===== src/rtl/shift_reg_pkg.sv =====
// rtl/shift_reg_pkg.sv - mode and burst-FSM encodings shared by the universal shift register
package shift_reg_pkg;

    localparam logic [2:0] MODE_HOLD = 3'b000;
    localparam logic [2:0] MODE_SHR  = 3'b001;
    localparam logic [2:0] MODE_SHL  = 3'b010;
    localparam logic [2:0] MODE_ROR  = 3'b011;
    localparam logic [2:0] MODE_ROL  = 3'b100;
    localparam logic [2:0] MODE_LOAD = 3'b101;

    typedef enum logic {
        ST_IDLE = 1'b0,
        ST_RUN  = 1'b1
    } burst_state_t;

    // Only shift/rotate modes consume ticks; anything else makes a burst empty.
    function automatic logic is_shift_mode(input logic [2:0] m);
        return (m == MODE_SHR) || (m == MODE_SHL) || (m == MODE_ROR) || (m == MODE_ROL);
    endfunction

endpackage


===== src/rtl/tick_gen.sv =====
// rtl/tick_gen.sv - free-running divider producing a 1-cycle tick every CLK_HZ/DIV cycles
module tick_gen #(
    parameter int CLK_HZ = 100_000_000,
    parameter int DIV    = 4
) (
    input  logic clk_100MHz,
    input  logic rst,
    output logic tick
);

    localparam int TP = CLK_HZ / DIV;
    localparam int CW = (TP > 2) ? $clog2(TP) : 1;
    localparam logic [CW-1:0] LAST = CW'(TP - 1);

    logic [CW-1:0] cnt;

    assign tick = (cnt == LAST);

    always_ff @(posedge clk_100MHz) begin
        if (rst) begin
            cnt <= '0;
        end else if (tick) begin
            cnt <= '0;
        end else begin
            cnt <= cnt + CW'(1);
        end
    end

endmodule


===== src/rtl/universal_shift_register.sv =====
// rtl/universal_shift_register.sv - tick-paced shift/rotate/load register with counted bursts
module universal_shift_register
    import shift_reg_pkg::*;
#(
    parameter int WIDTH  = 16,
    parameter int DIV    = 4,
    parameter int CLK_HZ = 100_000_000
) (
    input  logic                         clk_100MHz,
    input  logic                         rst,
    input  logic [2:0]                   mode,
    input  logic                         serial_in,
    input  logic [WIDTH-1:0]             load_data,
    input  logic                         start,
    input  logic [$clog2(WIDTH+1)-1:0]   burst_len,
    output logic [WIDTH-1:0]             parallel_out,
    output logic                         serial_out,
    output logic                         busy,
    output logic                         done
);

    localparam int CW = $clog2(WIDTH + 1);
    localparam logic [CW-1:0] LEN_MAX = CW'(WIDTH);

    logic tick;

    tick_gen #(
        .CLK_HZ (CLK_HZ),
        .DIV    (DIV)
    ) u_tick_gen (
        .clk_100MHz (clk_100MHz),
        .rst        (rst),
        .tick       (tick)
    );

    burst_state_t     state, state_nx;
    logic [WIDTH-1:0] r, r_nx;
    logic             ser_nx;
    logic             done_nx;
    logic [2:0]       lat_mode, lat_mode_nx;
    logic [CW-1:0]    count, count_nx;

    logic [2:0]       op_mode;
    logic [WIDTH-1:0] op_r;
    logic             op_bit;
    logic [CW-1:0]    len_sat;

    assign busy    = (state == ST_RUN);
    assign op_mode = (state == ST_RUN) ? lat_mode : mode;
    assign len_sat = (burst_len > LEN_MAX) ? LEN_MAX : burst_len;

    always_comb begin
        op_r   = r;
        op_bit = serial_out;
        case (op_mode)
            MODE_SHR: begin
                op_r   = {serial_in, r[WIDTH-1:1]};
                op_bit = r[0];
            end
            MODE_SHL: begin
                op_r   = {r[WIDTH-2:0], serial_in};
                op_bit = r[WIDTH-1];
            end
            MODE_ROR: begin
                op_r   = {r[0], r[WIDTH-1:1]};
                op_bit = r[0];
            end
            MODE_ROL: begin
                op_r   = {r[WIDTH-2:0], r[WIDTH-1]};
                op_bit = r[WIDTH-1];
            end
            default: ;
        endcase
    end

    always_comb begin
        state_nx    = state;
        r_nx        = r;
        ser_nx      = serial_out;
        lat_mode_nx = lat_mode;
        count_nx    = count;
        done_nx     = 1'b0;
        case (state)
            ST_IDLE: begin
                if (start) begin
                    // A burst of a non-shifting mode is empty: it just produces done.
                    lat_mode_nx = mode;
                    count_nx    = is_shift_mode(mode) ? len_sat : '0;
                    state_nx    = ST_RUN;
                end else if (mode == MODE_LOAD) begin
                    r_nx = load_data;
                end else if (tick && is_shift_mode(mode)) begin
                    r_nx   = op_r;
                    ser_nx = op_bit;
                end
            end
            ST_RUN: begin
                if (count == '0) begin
                    state_nx = ST_IDLE;
                    done_nx  = 1'b1;
                end else if (tick) begin
                    r_nx     = op_r;
                    ser_nx   = op_bit;
                    count_nx = count - CW'(1);
                    if (count == CW'(1)) begin
                        state_nx = ST_IDLE;
                        done_nx  = 1'b1;
                    end
                end
            end
            default: state_nx = ST_IDLE;
        endcase
    end

    always_ff @(posedge clk_100MHz) begin
        if (rst) begin
            state        <= ST_IDLE;
            r            <= '0;
            parallel_out <= '0;
            serial_out   <= 1'b0;
            done         <= 1'b0;
            lat_mode     <= MODE_HOLD;
            count        <= '0;
        end else begin
            state        <= state_nx;
            r            <= r_nx;
            parallel_out <= r;
            serial_out   <= ser_nx;
            done         <= done_nx;
            lat_mode     <= lat_mode_nx;
            count        <= count_nx;
        end
    end

endmodule

===== config.mk =====
export PLATFORM = asap7
export DESIGN_NAME = universal_shift_register
export DESIGN_NICKNAME = d
export VERILOG_FILES = /design/src/rtl/shift_reg_pkg.sv /design/src/rtl/tick_gen.sv /design/src/rtl/universal_shift_register.sv
export SDC_FILE = /design/constraint.sdc
export NUM_CORES = 1
export LEC_CHECK = 0
export ABC_AREA = 1
export BUFFER_PORTS_ARGS = -buffer_cell BUFx2_ASAP7_75t_R
export CORE_MARGIN = 1
export CORE_UTILIZATION = 45
export CORNER = BC
export DETAILED_ROUTE_END_ITERATION = 12
export GPL_ROUTABILITY_DRIVEN = 0
export HOLD_SLACK_MARGIN = 12.0
export PLACE_DENSITY_LB_ADDON = 0.25
export SLEW_MARGIN = 30
export SYNTH_ARGS = -nofsm -noshare
export SYNTH_HDL_FRONTEND = slang
export SYNTH_HIERARCHICAL = 1
export SYNTH_MINIMUM_KEEP_SIZE = 0
export SYNTH_SLANG_ARGS = --single-unit

===== constraint.sdc =====
# times in ps, capacitances in fF
create_clock -name clk_100MHz -period 379 [get_ports clk_100MHz]
set_input_delay 37.9 -clock clk_100MHz [delete_from_list [all_inputs] [get_ports clk_100MHz]]
set_output_delay 37.9 -clock clk_100MHz [all_outputs]
set_load 10 [all_outputs]

==> results_dict.tcl, run 1 <==
set metrics [dict create \
    m3_length_um 488 \
    cap_violations 0 \
    yosysTopAreaCell "DFFHQNx1" \
    synth_area_leaders "DFFHQNx1 (31%), NOR2x1 (14%), NAND2x1 (11%)" \
    drc 0 \
    crit_path_start "u_tick_gen/cnt[0]" \
    finClkSkew_ps 3.24 \
    routed_via_density 6.15 \
    p_leak_nw 40.9 \
    setup_viol 0 \
    wl_m4_um 60 \
    gr-total-overflow 0 \
    final_common_cell "NOR2x1" \
    syn-cell-area_sq_um 63.7 \
    r2r_start "u_tick_gen/cnt[0]" \
    track_usage_pct 6.91 \
    clockBufferDepth 2 \
    drive_above_1_share_pct 28.3 \
    start_util_pct 46.4 \
    finalNetCount 592 \
    reg2regPathDepth 11 \
    register_area_sq_um 19.8 \
    worst-slew-pin-transition_ps 160 \
    netlist-cell-type-count 27 \
    clk_latency_ps 48 \
    fin_ws_ps 87.8 \
    layout_common_cells "NOR2x1 (105), NAND2x1 (78), DFFHQNx1 (68)" \
    coreArea_sq_um 137 \
    post-route-period-util_pct 76.8 \
    ir_drop_v 0.00234 \
    fmax_ghz 3.43 \
    drv_slew 0 \
    min_period_ps 291 \
    criticalPathCategory "reg2reg" \
    die_y_um 13.9 \
    crit_path_end_kind "register" \
    yosysSeqAreaShare_pct 31.1 \
    avgRoutedWirePerCell_um 1.56 \
    ctsResizeCount 0 \
    hpwl_um 791 \
    cts_made_buffers 9 \
    rows 43 \
    drt_first_pass_iters 3 \
    dieArea_sq_um 193 \
    grt_pass1_wl_mm 1.74 \
    hold_start "burst_len[0]" \
    yosysWarnings 33 \
    synth_seq_cells 68 \
    required_ps 417 \
    clockRootBuffer "BUFx4" \
    status "complete, no violations" \
    drtAntennaViolNets 0 \
    hold_depth 3 \
    n_fill_cell 749 \
    multi_input_area_sq_um 38.9 \
    hp-class "in2reg" \
    whs_ps 18.3 \
    io_pins 47 \
    syn_nets 548 \
    power.total_mw 0.622 \
    cts_tree "done" \
    powerDensity_mw_per_mm2 8950 \
    grt_max_degree 32 \
    syn_to_final_growth_pct 9.06 \
    finalHoldViolCount 0 \
    tns_ps 0 \
    clkSlewWorstSetupHoldPaths_ps 18 \
    num_antenna_cells 0 \
    drt_iter0_drc 53 \
    wl_m2_um 433 \
    routed_wl_mm 1.02 \
    netlist.area_leader.share_pct 31.1 \
    die_w_um 13.9 \
    clock-sinks 68 \
    syn_avg_cell_area_sq_um 0.123 \
    relSlewSlack_pct 50.0 \
    numPortBuffers 46 \
    vias 4028 \
    worstPathArrival_ps 329 \
    grt_pass1_vias 4053 \
    cp-start-kind "register" \
    htree_levels 3 \
    pre_cts_slack_ps 87.2 \
    critPathMaxFanout 10 \
    rsz0062_at_grt "false" \
    syn_inst 520 \
]
==> timing repair <==
| item | CTS | global route |
|---|---|---|
| hold endpoints to repair | 2 | 2 |
| setup buffers | 0 | 0 |
| hold buffers | 1 | 2 |
==> logic make-up (layout without fill, tap and decap cells) <==
logic type	count (synthesis)	count (layout)	synth area share [%]
flip-flops	68	68	31.1
XOR/XNOR	15	15	3.78
AO/OA/AOI/OAI	123	123	21.1
AND/OR/NAND/NOR	237	237	36.1
buffers and inverters	77	126	7.89
==> final timing paths <==
check | to | slack, ps
worst max-delay path | r[7] | 88
worst max register to register | r[7] | 88
worst min-delay path | count[0] | 18
worst min register to register | count[2] | 40
==> worst max-delay path: stages (launching register included) <==
cell,delay (ps)
DFFHQNx1,49
NOR2x2,17
NAND2x2,22
NOR2x1,18
NAND2x1,17
NOR3x1,17
INVx1,16
OAI21x1,16
OAI21x1,49
BUFx3,33
NAND2x1,12
OAI21x1,7
==> through the flow <==
step / instances / instance area (sq um) / utilization (%)
after floorplan: 520 / 63.7 / -
final: 655 / 69.5 / 50.6
after global placement: 636 / 67.4 / 49.1
after CTS: 653 / 69.3 / 50.5
after global routing: 655 / 69.5 / 50.6
after detailed placement: 636 / 67.4 / 49.1
==> flip-flops by register name (all words and copies together), names as in the netlist <==
name            count
done                1
busy                1
u_tick_gen/cnt     25
r                  16
count               5
parallel_out       16
serial_out          1
lat_mode            3
==> power by group <==
part / switching (mW) / internal [mW]
sequential: 0.0107 / 0.279
clock: 0.108 / 0.105
combinational: 0.0758 / 0.0436
==> final cells by class <==
| type | instances | share of cell area, % |
|---|---|---|
| multi-input cells | 375 | 55.9 |
| flip-flops and latches | 68 | 28.5 |
| repair buffers | 52 | 5.52 |
| inverters | 58 | 3.76 |
| well taps | 86 | 3.61 |
| clock buffers | 12 | 2.16 |
| clock inverters | 4 | 0.504 |
==> synth_stat cells <==
cell type    n
AND2x2      10
AND3x1       4
AND4x1       3
AO21x1      10
AO32x1       1
AOI21x1     18
BUFx12f      5
BUFx2       12
BUFx3        1
BUFx6f       1
DFFHQNx1    68
INVx1       55
INVx2        2
INVx4        1
NAND2x1     78
NAND2x2      7
NAND3x1     10
NOR2x1     105
NOR2x2      14
NOR3x1       3
OA211x2      2
OA21x2      40
OAI21x1     52
OR2x2        2
OR5x1        1
XNOR2x2      5
XOR2x2      10
==> metal layers <==
layer | GRT usage, % | part of all wire (%)
M3 | 13.4 | 48
M2 | 15.3 | 42
M7 | 0 | 0
M4 | 2.01 | 5.9
M6 | 0 | 0
M5 | 3.21 | 4.1
Note: power is estimated with default switching activity, not from simulation.
==> inputs of run 2 (changes only) <==
==> constraint.sdc (replaced) <==
# times in ps, capacitances in fF
create_clock -name clk_100MHz -period 290 [get_ports clk_100MHz]
set_input_delay 29 -clock clk_100MHz [delete_from_list [all_inputs] [get_ports clk_100MHz]]
set_output_delay 29 -clock clk_100MHz [all_outputs]
set_load 10 [all_outputs]
==> run 2 against run 1 <==
Sequential share of layout area decreased by 0.78 points; cell area increased by 2.8%; first-iteration DRC count increased by 62%; setup slack got worse by 53 ps; via count increased by 1.4%; clock-buffer cell count increased by 2; die area unchanged; clock skew increased by 0.49 ps; clock power increased by 32%; worst hold slack got worse by 3.8 ps; critical path depth unchanged; largest cell class unchanged.
==> results_dict.tcl, run 2 (synthesis gave the netlist of run 1 again) <==
set metrics [dict create \
    status "complete, no violations" \
    rows 43 \
    grt_pass1_vias 4073 \
    finalNetCount 617 \
    rrSetupSlack_ps 35 \
    drt_first_pass_iters 3 \
    power_frac_seq_pct 45.7 \
    whs_ps 14.6 \
    p_clk_share_pct 34.1 \
    layout_common_cells "NOR2x1 (105), NAND2x1 (78), DFFHQNx1 (68)" \
    fmax_ghz 3.91 \
    drv_slew 0 \
    required_ps 328 \
    reg2regPathDepth 11 \
    pwr-share-comb_pct 20.2 \
    finClkSkew_ps 3.73 \
    gr-total-overflow 0 \
    start_util_pct 46.4 \
    ir_drop_v 0.00310 \
    min_period_ps 255 \
    cts_made_buffers 9 \
    track_usage_pct 7.20 \
    ctsResizeCount 0 \
    p_int_mw 0.577 \
    criticalPathCategory "reg2reg" \
    cap_violations 0 \
    power_switching_mw 0.249 \
    crit_path_end_kind "register" \
    die_w_um 13.9 \
    hold_start "burst_len[2]" \
    cts_setup_buffers 0 \
    final_common_cell "NOR2x1" \
    hold_depth 5 \
    hp-class "in2reg" \
    drive_above_1_share_pct 31.3 \
    routed_wl_mm 1.05 \
    num_antenna_cells 0 \
    clk_latency_ps 48 \
    regMostFlops "u_tick_gen/cnt" \
    r2r_start "u_tick_gen/cnt[0]" \
    grt_max_degree 32 \
    cts_tree "done" \
    drtAntennaViolNets 0 \
    routed_via_density 6.01 \
    clockRootBuffer "BUFx4" \
    switching_share_pct 30.2 \
    worstPathArrival_ps 293 \
    worst-slew-pin-transition_ps 118 \
    postCtsHoldBufs 21 \
    p_leak_nw 42.4 \
    io_pins 47 \
    setup_viol 0 \
    syn_to_final_growth_pct 12.1 \
    worstHoldEndpoint "count[2]" \
    numPortBuffers 46 \
    post-route-period-util_pct 88.1 \
    clock-sinks 68 \
    drc 0 \
    relSlewSlack_pct 63.0 \
    drt_iter0_drc 86 \
    utilization_pct 52.0 \
    vias 4085 \
    critPathMaxFanout 8 \
    powerDensity_mw_per_mm2 11600 \
    die_y_um 13.9 \
    coreArea_sq_um 137 \
    largest_reg_flops 25 \
    rsz0062_at_grt "false" \
    clkSlewWorstSetupHoldPaths_ps 18 \
    grt_pass1_wl_mm 1.81 \
    r2r-end "r[8]" \
    clockBufferDepth 2 \
    htree_levels 3 \
    finalHoldViolCount 0 \
    avgRoutedWirePerCell_um 1.55 \
    reg_top3 "u_tick_gen/cnt x25, parallel_out x16, r x16" \
    dieArea_sq_um 193 \
    tns_ps 0 \
    cp-start-kind "register" \
    hpwl_um 789 \
]
==> run 2: changes by cell type in the layout (fill, tap and decap cells not counted) <==
cell / change
BUFx4f: +2
INVx5: -2
BUFx2: +18
BUFx3: +7
==> run 2: layout make-up <==
class,instances,area (sq um)
fillers,750,65.9
multi-input cells,375,38.9
flip-flops and latches,68,19.8
repair buffers,77,5.76
inverters,58,2.61
well taps,86,2.51
clock buffers,14,1.74
clock inverters,2,0.146
==> run 2: stage by stage <==
stage | power [mW] | cell area, sq um | setup slack, ps | cells
floorplan | 0.539 | 63.7 | 27.6 | 520
global placement | 0.551 | 68.0 | 35.6 | 643
detailed placement | 0.552 | 68.0 | 30.1 | 643
CTS | 0.831 | 71.4 | 33.7 | 680
global route | 0.850 | 71.4 | 21.8 | 680
finish | 0.826 | 71.4 | 34.6 | 680
==> run 2: metal layers <==
layer / vias up / routed length (um) / GRT usage (%)
M3: 118 / 504 / 13.9
M4: 40 / 59 / 2.32
M2: 2150 / 450 / 16.1
M6: 0 / 0 / 0
M7: - / 0 / 0
M5: 0 / 38 / 2.98
M1: 1777 / - / -
==> run 2: power by group through the flow <==
| stage | Sequential, mW | Clock [mW] | Combinational, mW |
|---|---|---|---|
| 3_5_place_dp | 0.391 | 0 | 0.161 |
| 4_1_cts | 0.378 | 0.285 | 0.168 |
| 5_1_grt | 0.378 | 0.297 | 0.174 |
| 3_3_place_gp | 0.391 | 0 | 0.160 |
| 2_1_floorplan | 0.388 | 0 | 0.151 |
| 6_report | 0.378 | 0.282 | 0.167 |
==> run 2: critical path, cell delays in order (launching register included) <==
cell      delay, ps
DFFHQNx1         49
NOR2x2           18
NAND2x2          22
NOR2x1           18
NAND2x1          17
NOR3x1           17
INVx1            17
OAI21x1          16
OAI21x1          24
BUFx3            27
NAND2x1          11
OAI21x1           7
==> run 2: how the worst max path moves through the flow <==
stage / endpoint / slack [ps] / start
finish: r[8] / 35 / u_tick_gen/cnt[0]
global route: r[4] / 22 / u_tick_gen/cnt[0]
CTS: r[8] / 34 / u_tick_gen/cnt[0]
detailed placement: r[0] / 30 / u_tick_gen/cnt[0]
global placement: r[0] / 36 / u_tick_gen/cnt[0]
floorplan: r[5] / 28 / u_tick_gen/cnt[0]
==> inputs of run 3 (changes only) <==
--- a/config.mk
+++ b/config.mk
@@ -11,12 +11,9 @@
 export CORE_UTILIZATION = 45
 export CORNER = BC
 export DETAILED_ROUTE_END_ITERATION = 12
-export GPL_ROUTABILITY_DRIVEN = 0
 export HOLD_SLACK_MARGIN = 12.0
-export PLACE_DENSITY_LB_ADDON = 0.25
+export PLACE_DENSITY = 0.71
 export SLEW_MARGIN = 30
 export SYNTH_ARGS = -nofsm -noshare
 export SYNTH_HDL_FRONTEND = slang
-export SYNTH_HIERARCHICAL = 1
-export SYNTH_MINIMUM_KEEP_SIZE = 0
 export SYNTH_SLANG_ARGS = --single-unit
==> run 3 against run 2 <==
Synthesized cell count shrank 4.6%; core utilization shrank 0.22 points; global-route usage shrank 0.20 points; first-iteration DRC count shrank 70%; routed wire length shrank 11%; setup slack gained 7.1 ps; die area shrank 7.3%; clock power shrank 5%; critical endpoint is now r[10].
==> results_dict.tcl, run 3 <==
set metrics [dict create \
    worst-slew-pin-transition_ps 91.6 \
    netlist.area_leader.share_pct 34.0 \
    syn_inst 496 \
    r2r-end "r[10]" \
    coreArea_sq_um 126 \
    cp_common_cell "INVx2" \
    p_clk_share_pct 33.7 \
    yosysWarnings 1 \
    synth_seq_cells 68 \
    final_common_cell "INVx1" \
    ys_async_sr_fraction_pct 0 \
    p_int_mw 0.572 \
    routed_via_density 5.99 \
    drtAntennaViolNets 0 \
    routed_wl_um 941 \
    grt_pass1_wl_mm 1.63 \
    cp_slowest_stage_delay_ps 67 \
    finClkSkew_ps 2.99 \
    critPathMaxFanout 18 \
    finalHoldViolCount 0 \
    clockRootBuffer "BUFx4" \
    status "complete, no violations" \
    place.gp.congestion 0.550 \
    rsz0062_at_grt "false" \
    fmax_ghz 4.03 \
    hp-class "in2reg" \
    htree_levels 3 \
    switching_share_pct 28.0 \
    track_usage_pct 7.00 \
    power.total_mw 0.794 \
    power_switching_mw 0.223 \
    drive_above_1_share_pct 29.4 \
    io_pins 47 \
    syn-cell-area_sq_um 58.3 \
    rows 41 \
    crit_path_start "busy" \
    drt_iter0_drc 26 \
    die_y_um 13.4 \
    critPathBufInv 3 \
    avgRoutedWirePerCell_um 1.48 \
    relSlewSlack_pct 71.4 \
    pwr-share-comb_pct 19.0 \
    syn_to_final_growth_pct 11.6 \
    syn_nets 524 \
    whs_ps 13.6 \
    yosysMostFrequentCell "INVx1" \
    die_w_um 13.4 \
    netlist-cell-type-count 30 \
    vias 3815 \
    finalNetCount 578 \
    num_antenna_cells 0 \
    critPathSlowestCell "DFFHQNx1" \
    yosysSeqAreaShare_pct 34.0 \
    synth_area_leaders "DFFHQNx1 (34%), NOR2x1 (11%), NAND2x1 (9.5%)" \
    hpwl_um 717 \
    ctsResizeCount 0 \
    min_period_ps 248 \
    synth_top_flop_cell "DFFHQNx1" \
    r2r_start "busy" \
    drc 0 \
    cts_setup_buffers 0 \
    path_delay_family "buffers and inverters" \
    criticalPathCategory "reg2reg" \
    worstPathArrival_ps 282 \
    dieArea_sq_um 179 \
    cp_cell_sequence "BUFx3 > INVx2 > NOR2x1 > INVx2 > AND2x4 > NOR3x2 > OAI21x1" \
    yosysTopAreaCell "DFFHQNx1" \
    rrSetupSlack_ps 42 \
    grt_pass1_vias 3720 \
    synthTopCellsByCount "INVx1 (81), NOR2x1 (70), DFFHQNx1 (68), NAND2x1 (63), OA21x2 (33)" \
    ir_drop_v 0.00322 \
    cp.depth 7 \
    setup_viol 0 \
    p_leak_nw 39.7 \
    drv_slew 0 \
    power_frac_seq_pct 47.3 \
    largest_reg_flops 25 \
    endpoint "r[10]" \
    grt_max_degree 22 \
    reg2regPathDepth 7 \
    drt_first_pass_iters 2 \
    clkSlewWorstSetupHoldPaths_ps 15 \
    numPortBuffers 46 \
    cp-start-kind "register" \
    syn_avg_cell_area_sq_um 0.118 \
    gr-total-overflow 0 \
    cts_tree "done" \
    clock-sinks 68 \
    layout_common_cells "INVx1 (81), NOR2x1 (70), DFFHQNx1 (68)" \
    postCtsHoldBufs 7 \
    cap_violations 0 \
    regMostFlops "u_tick_gen.cnt" \
    post-route-period-util_pct 85.6 \
    tns_ps 0 \
    clockBufferDepth 2 \
    clk_latency_ps 47 \
    reg_top3 "u_tick_gen.cnt x25, parallel_out x16, r x16" \
    start_util_pct 46.4 \
    powerDensity_mw_per_mm2 12200 \
    cts_made_buffers 9 \
    n_fill_cell 693 \
    required_ps 324 \
    crit_path_end_kind "register" \
]
-- run 3: cell count changes after synthesis, sizes merged, moves of 3 or more --
cell and change:
NAND2 -19, AND2 +15, AND4 -3, OA21 -7, OR2 +4, AND3 +16
OAI21 -20, OR4 +4, AO21 +13, INV +28, XOR2 -6, NOR2 -45
-- run 3: worst reg2reg max path, delay by kind of cell (launching register included) --
family                 cells  stage delay, ps
buffers and inverters      3              78
flip-flops                 1              67
AND/OR/NAND/NOR            3              74
AO/OA/AOI/OAI              1              18
-- run 3: kinds of logic (layout without fill, tap and decap cells) --
family / after synthesis / in the layout / share of synthesized area (%)
AND/OR/NAND/NOR: 207 / 207 / 33.8
AO/OA/AOI/OAI: 111 / 111 / 20.4
buffers and inverters: 103 / 162 / 9.83
flip-flops: 68 / 68 / 34.0
XOR/XNOR: 7 / 7 / 1.93
-- run 3: power by group through the flow --
stage | Combinational [mW] | Clock [mW] | Sequential (mW)
floorplan | 0.137 | 0 | 0.386
global placement | 0.148 | 0 | 0.388
detailed placement | 0.149 | 0 | 0.389
CTS | 0.151 | 0.271 | 0.376
global route | 0.158 | 0.283 | 0.376
finish | 0.151 | 0.268 | 0.376
-- run 3: area by class of cell --
class	instances	area [sq um]	share of cell area [%]
Tap cell	82	2.39	3.68
Sequential cell	68	19.8	30.5
Multi-Input combinational cell	325	32.7	50.3
Inverter	86	3.83	5.90
Timing Repair Buffer	60	4.46	6.86
Clock buffer	16	1.79	2.76
-- run 3: worst min path at each step --
stage                       from          endpoint  slack, ps  cells after the start
finish                     start              busy         14                      4
floorplan                    rst   parallel_out[0]         26                      1
CTS                 burst_len[0]          count[0]         12                      4
global placement            r[8]   parallel_out[8]         39                      1
global route        burst_len[3]          count[3]         13                      4
detailed placement         r[10]  parallel_out[10]         39                      1
-- run 3: per-layer routing --
| metal | GRT usage [%] | vias up | wire, um |
|---|---|---|---|
| M4 | 2.12 | 33 | 67 |
| M7 | 0 | - | 0 |
| M1 | - | 1657 | - |
| M5 | 2.91 | 0 | 31 |
| M2 | 16.0 | 1972 | 407 |
| M3 | 13.4 | 153 | 434 |
| M6 | 0 | 0 | 0 |
-- run 3: stage by stage --
stage / cells / setup WS (ps) / util [%] / instance area, sq um
after floorplan: 496 / 72.0 / - / 58.3
after global placement: 613 / 48.4 / 49.9 / 62.7
after detailed placement: 613 / 43.4 / 49.9 / 62.7
after CTS: 636 / 40.8 / 51.8 / 65.0
after global routing: 637 / 31.5 / 51.8 / 65.0
final: 637 / 41.6 / 51.8 / 65.0
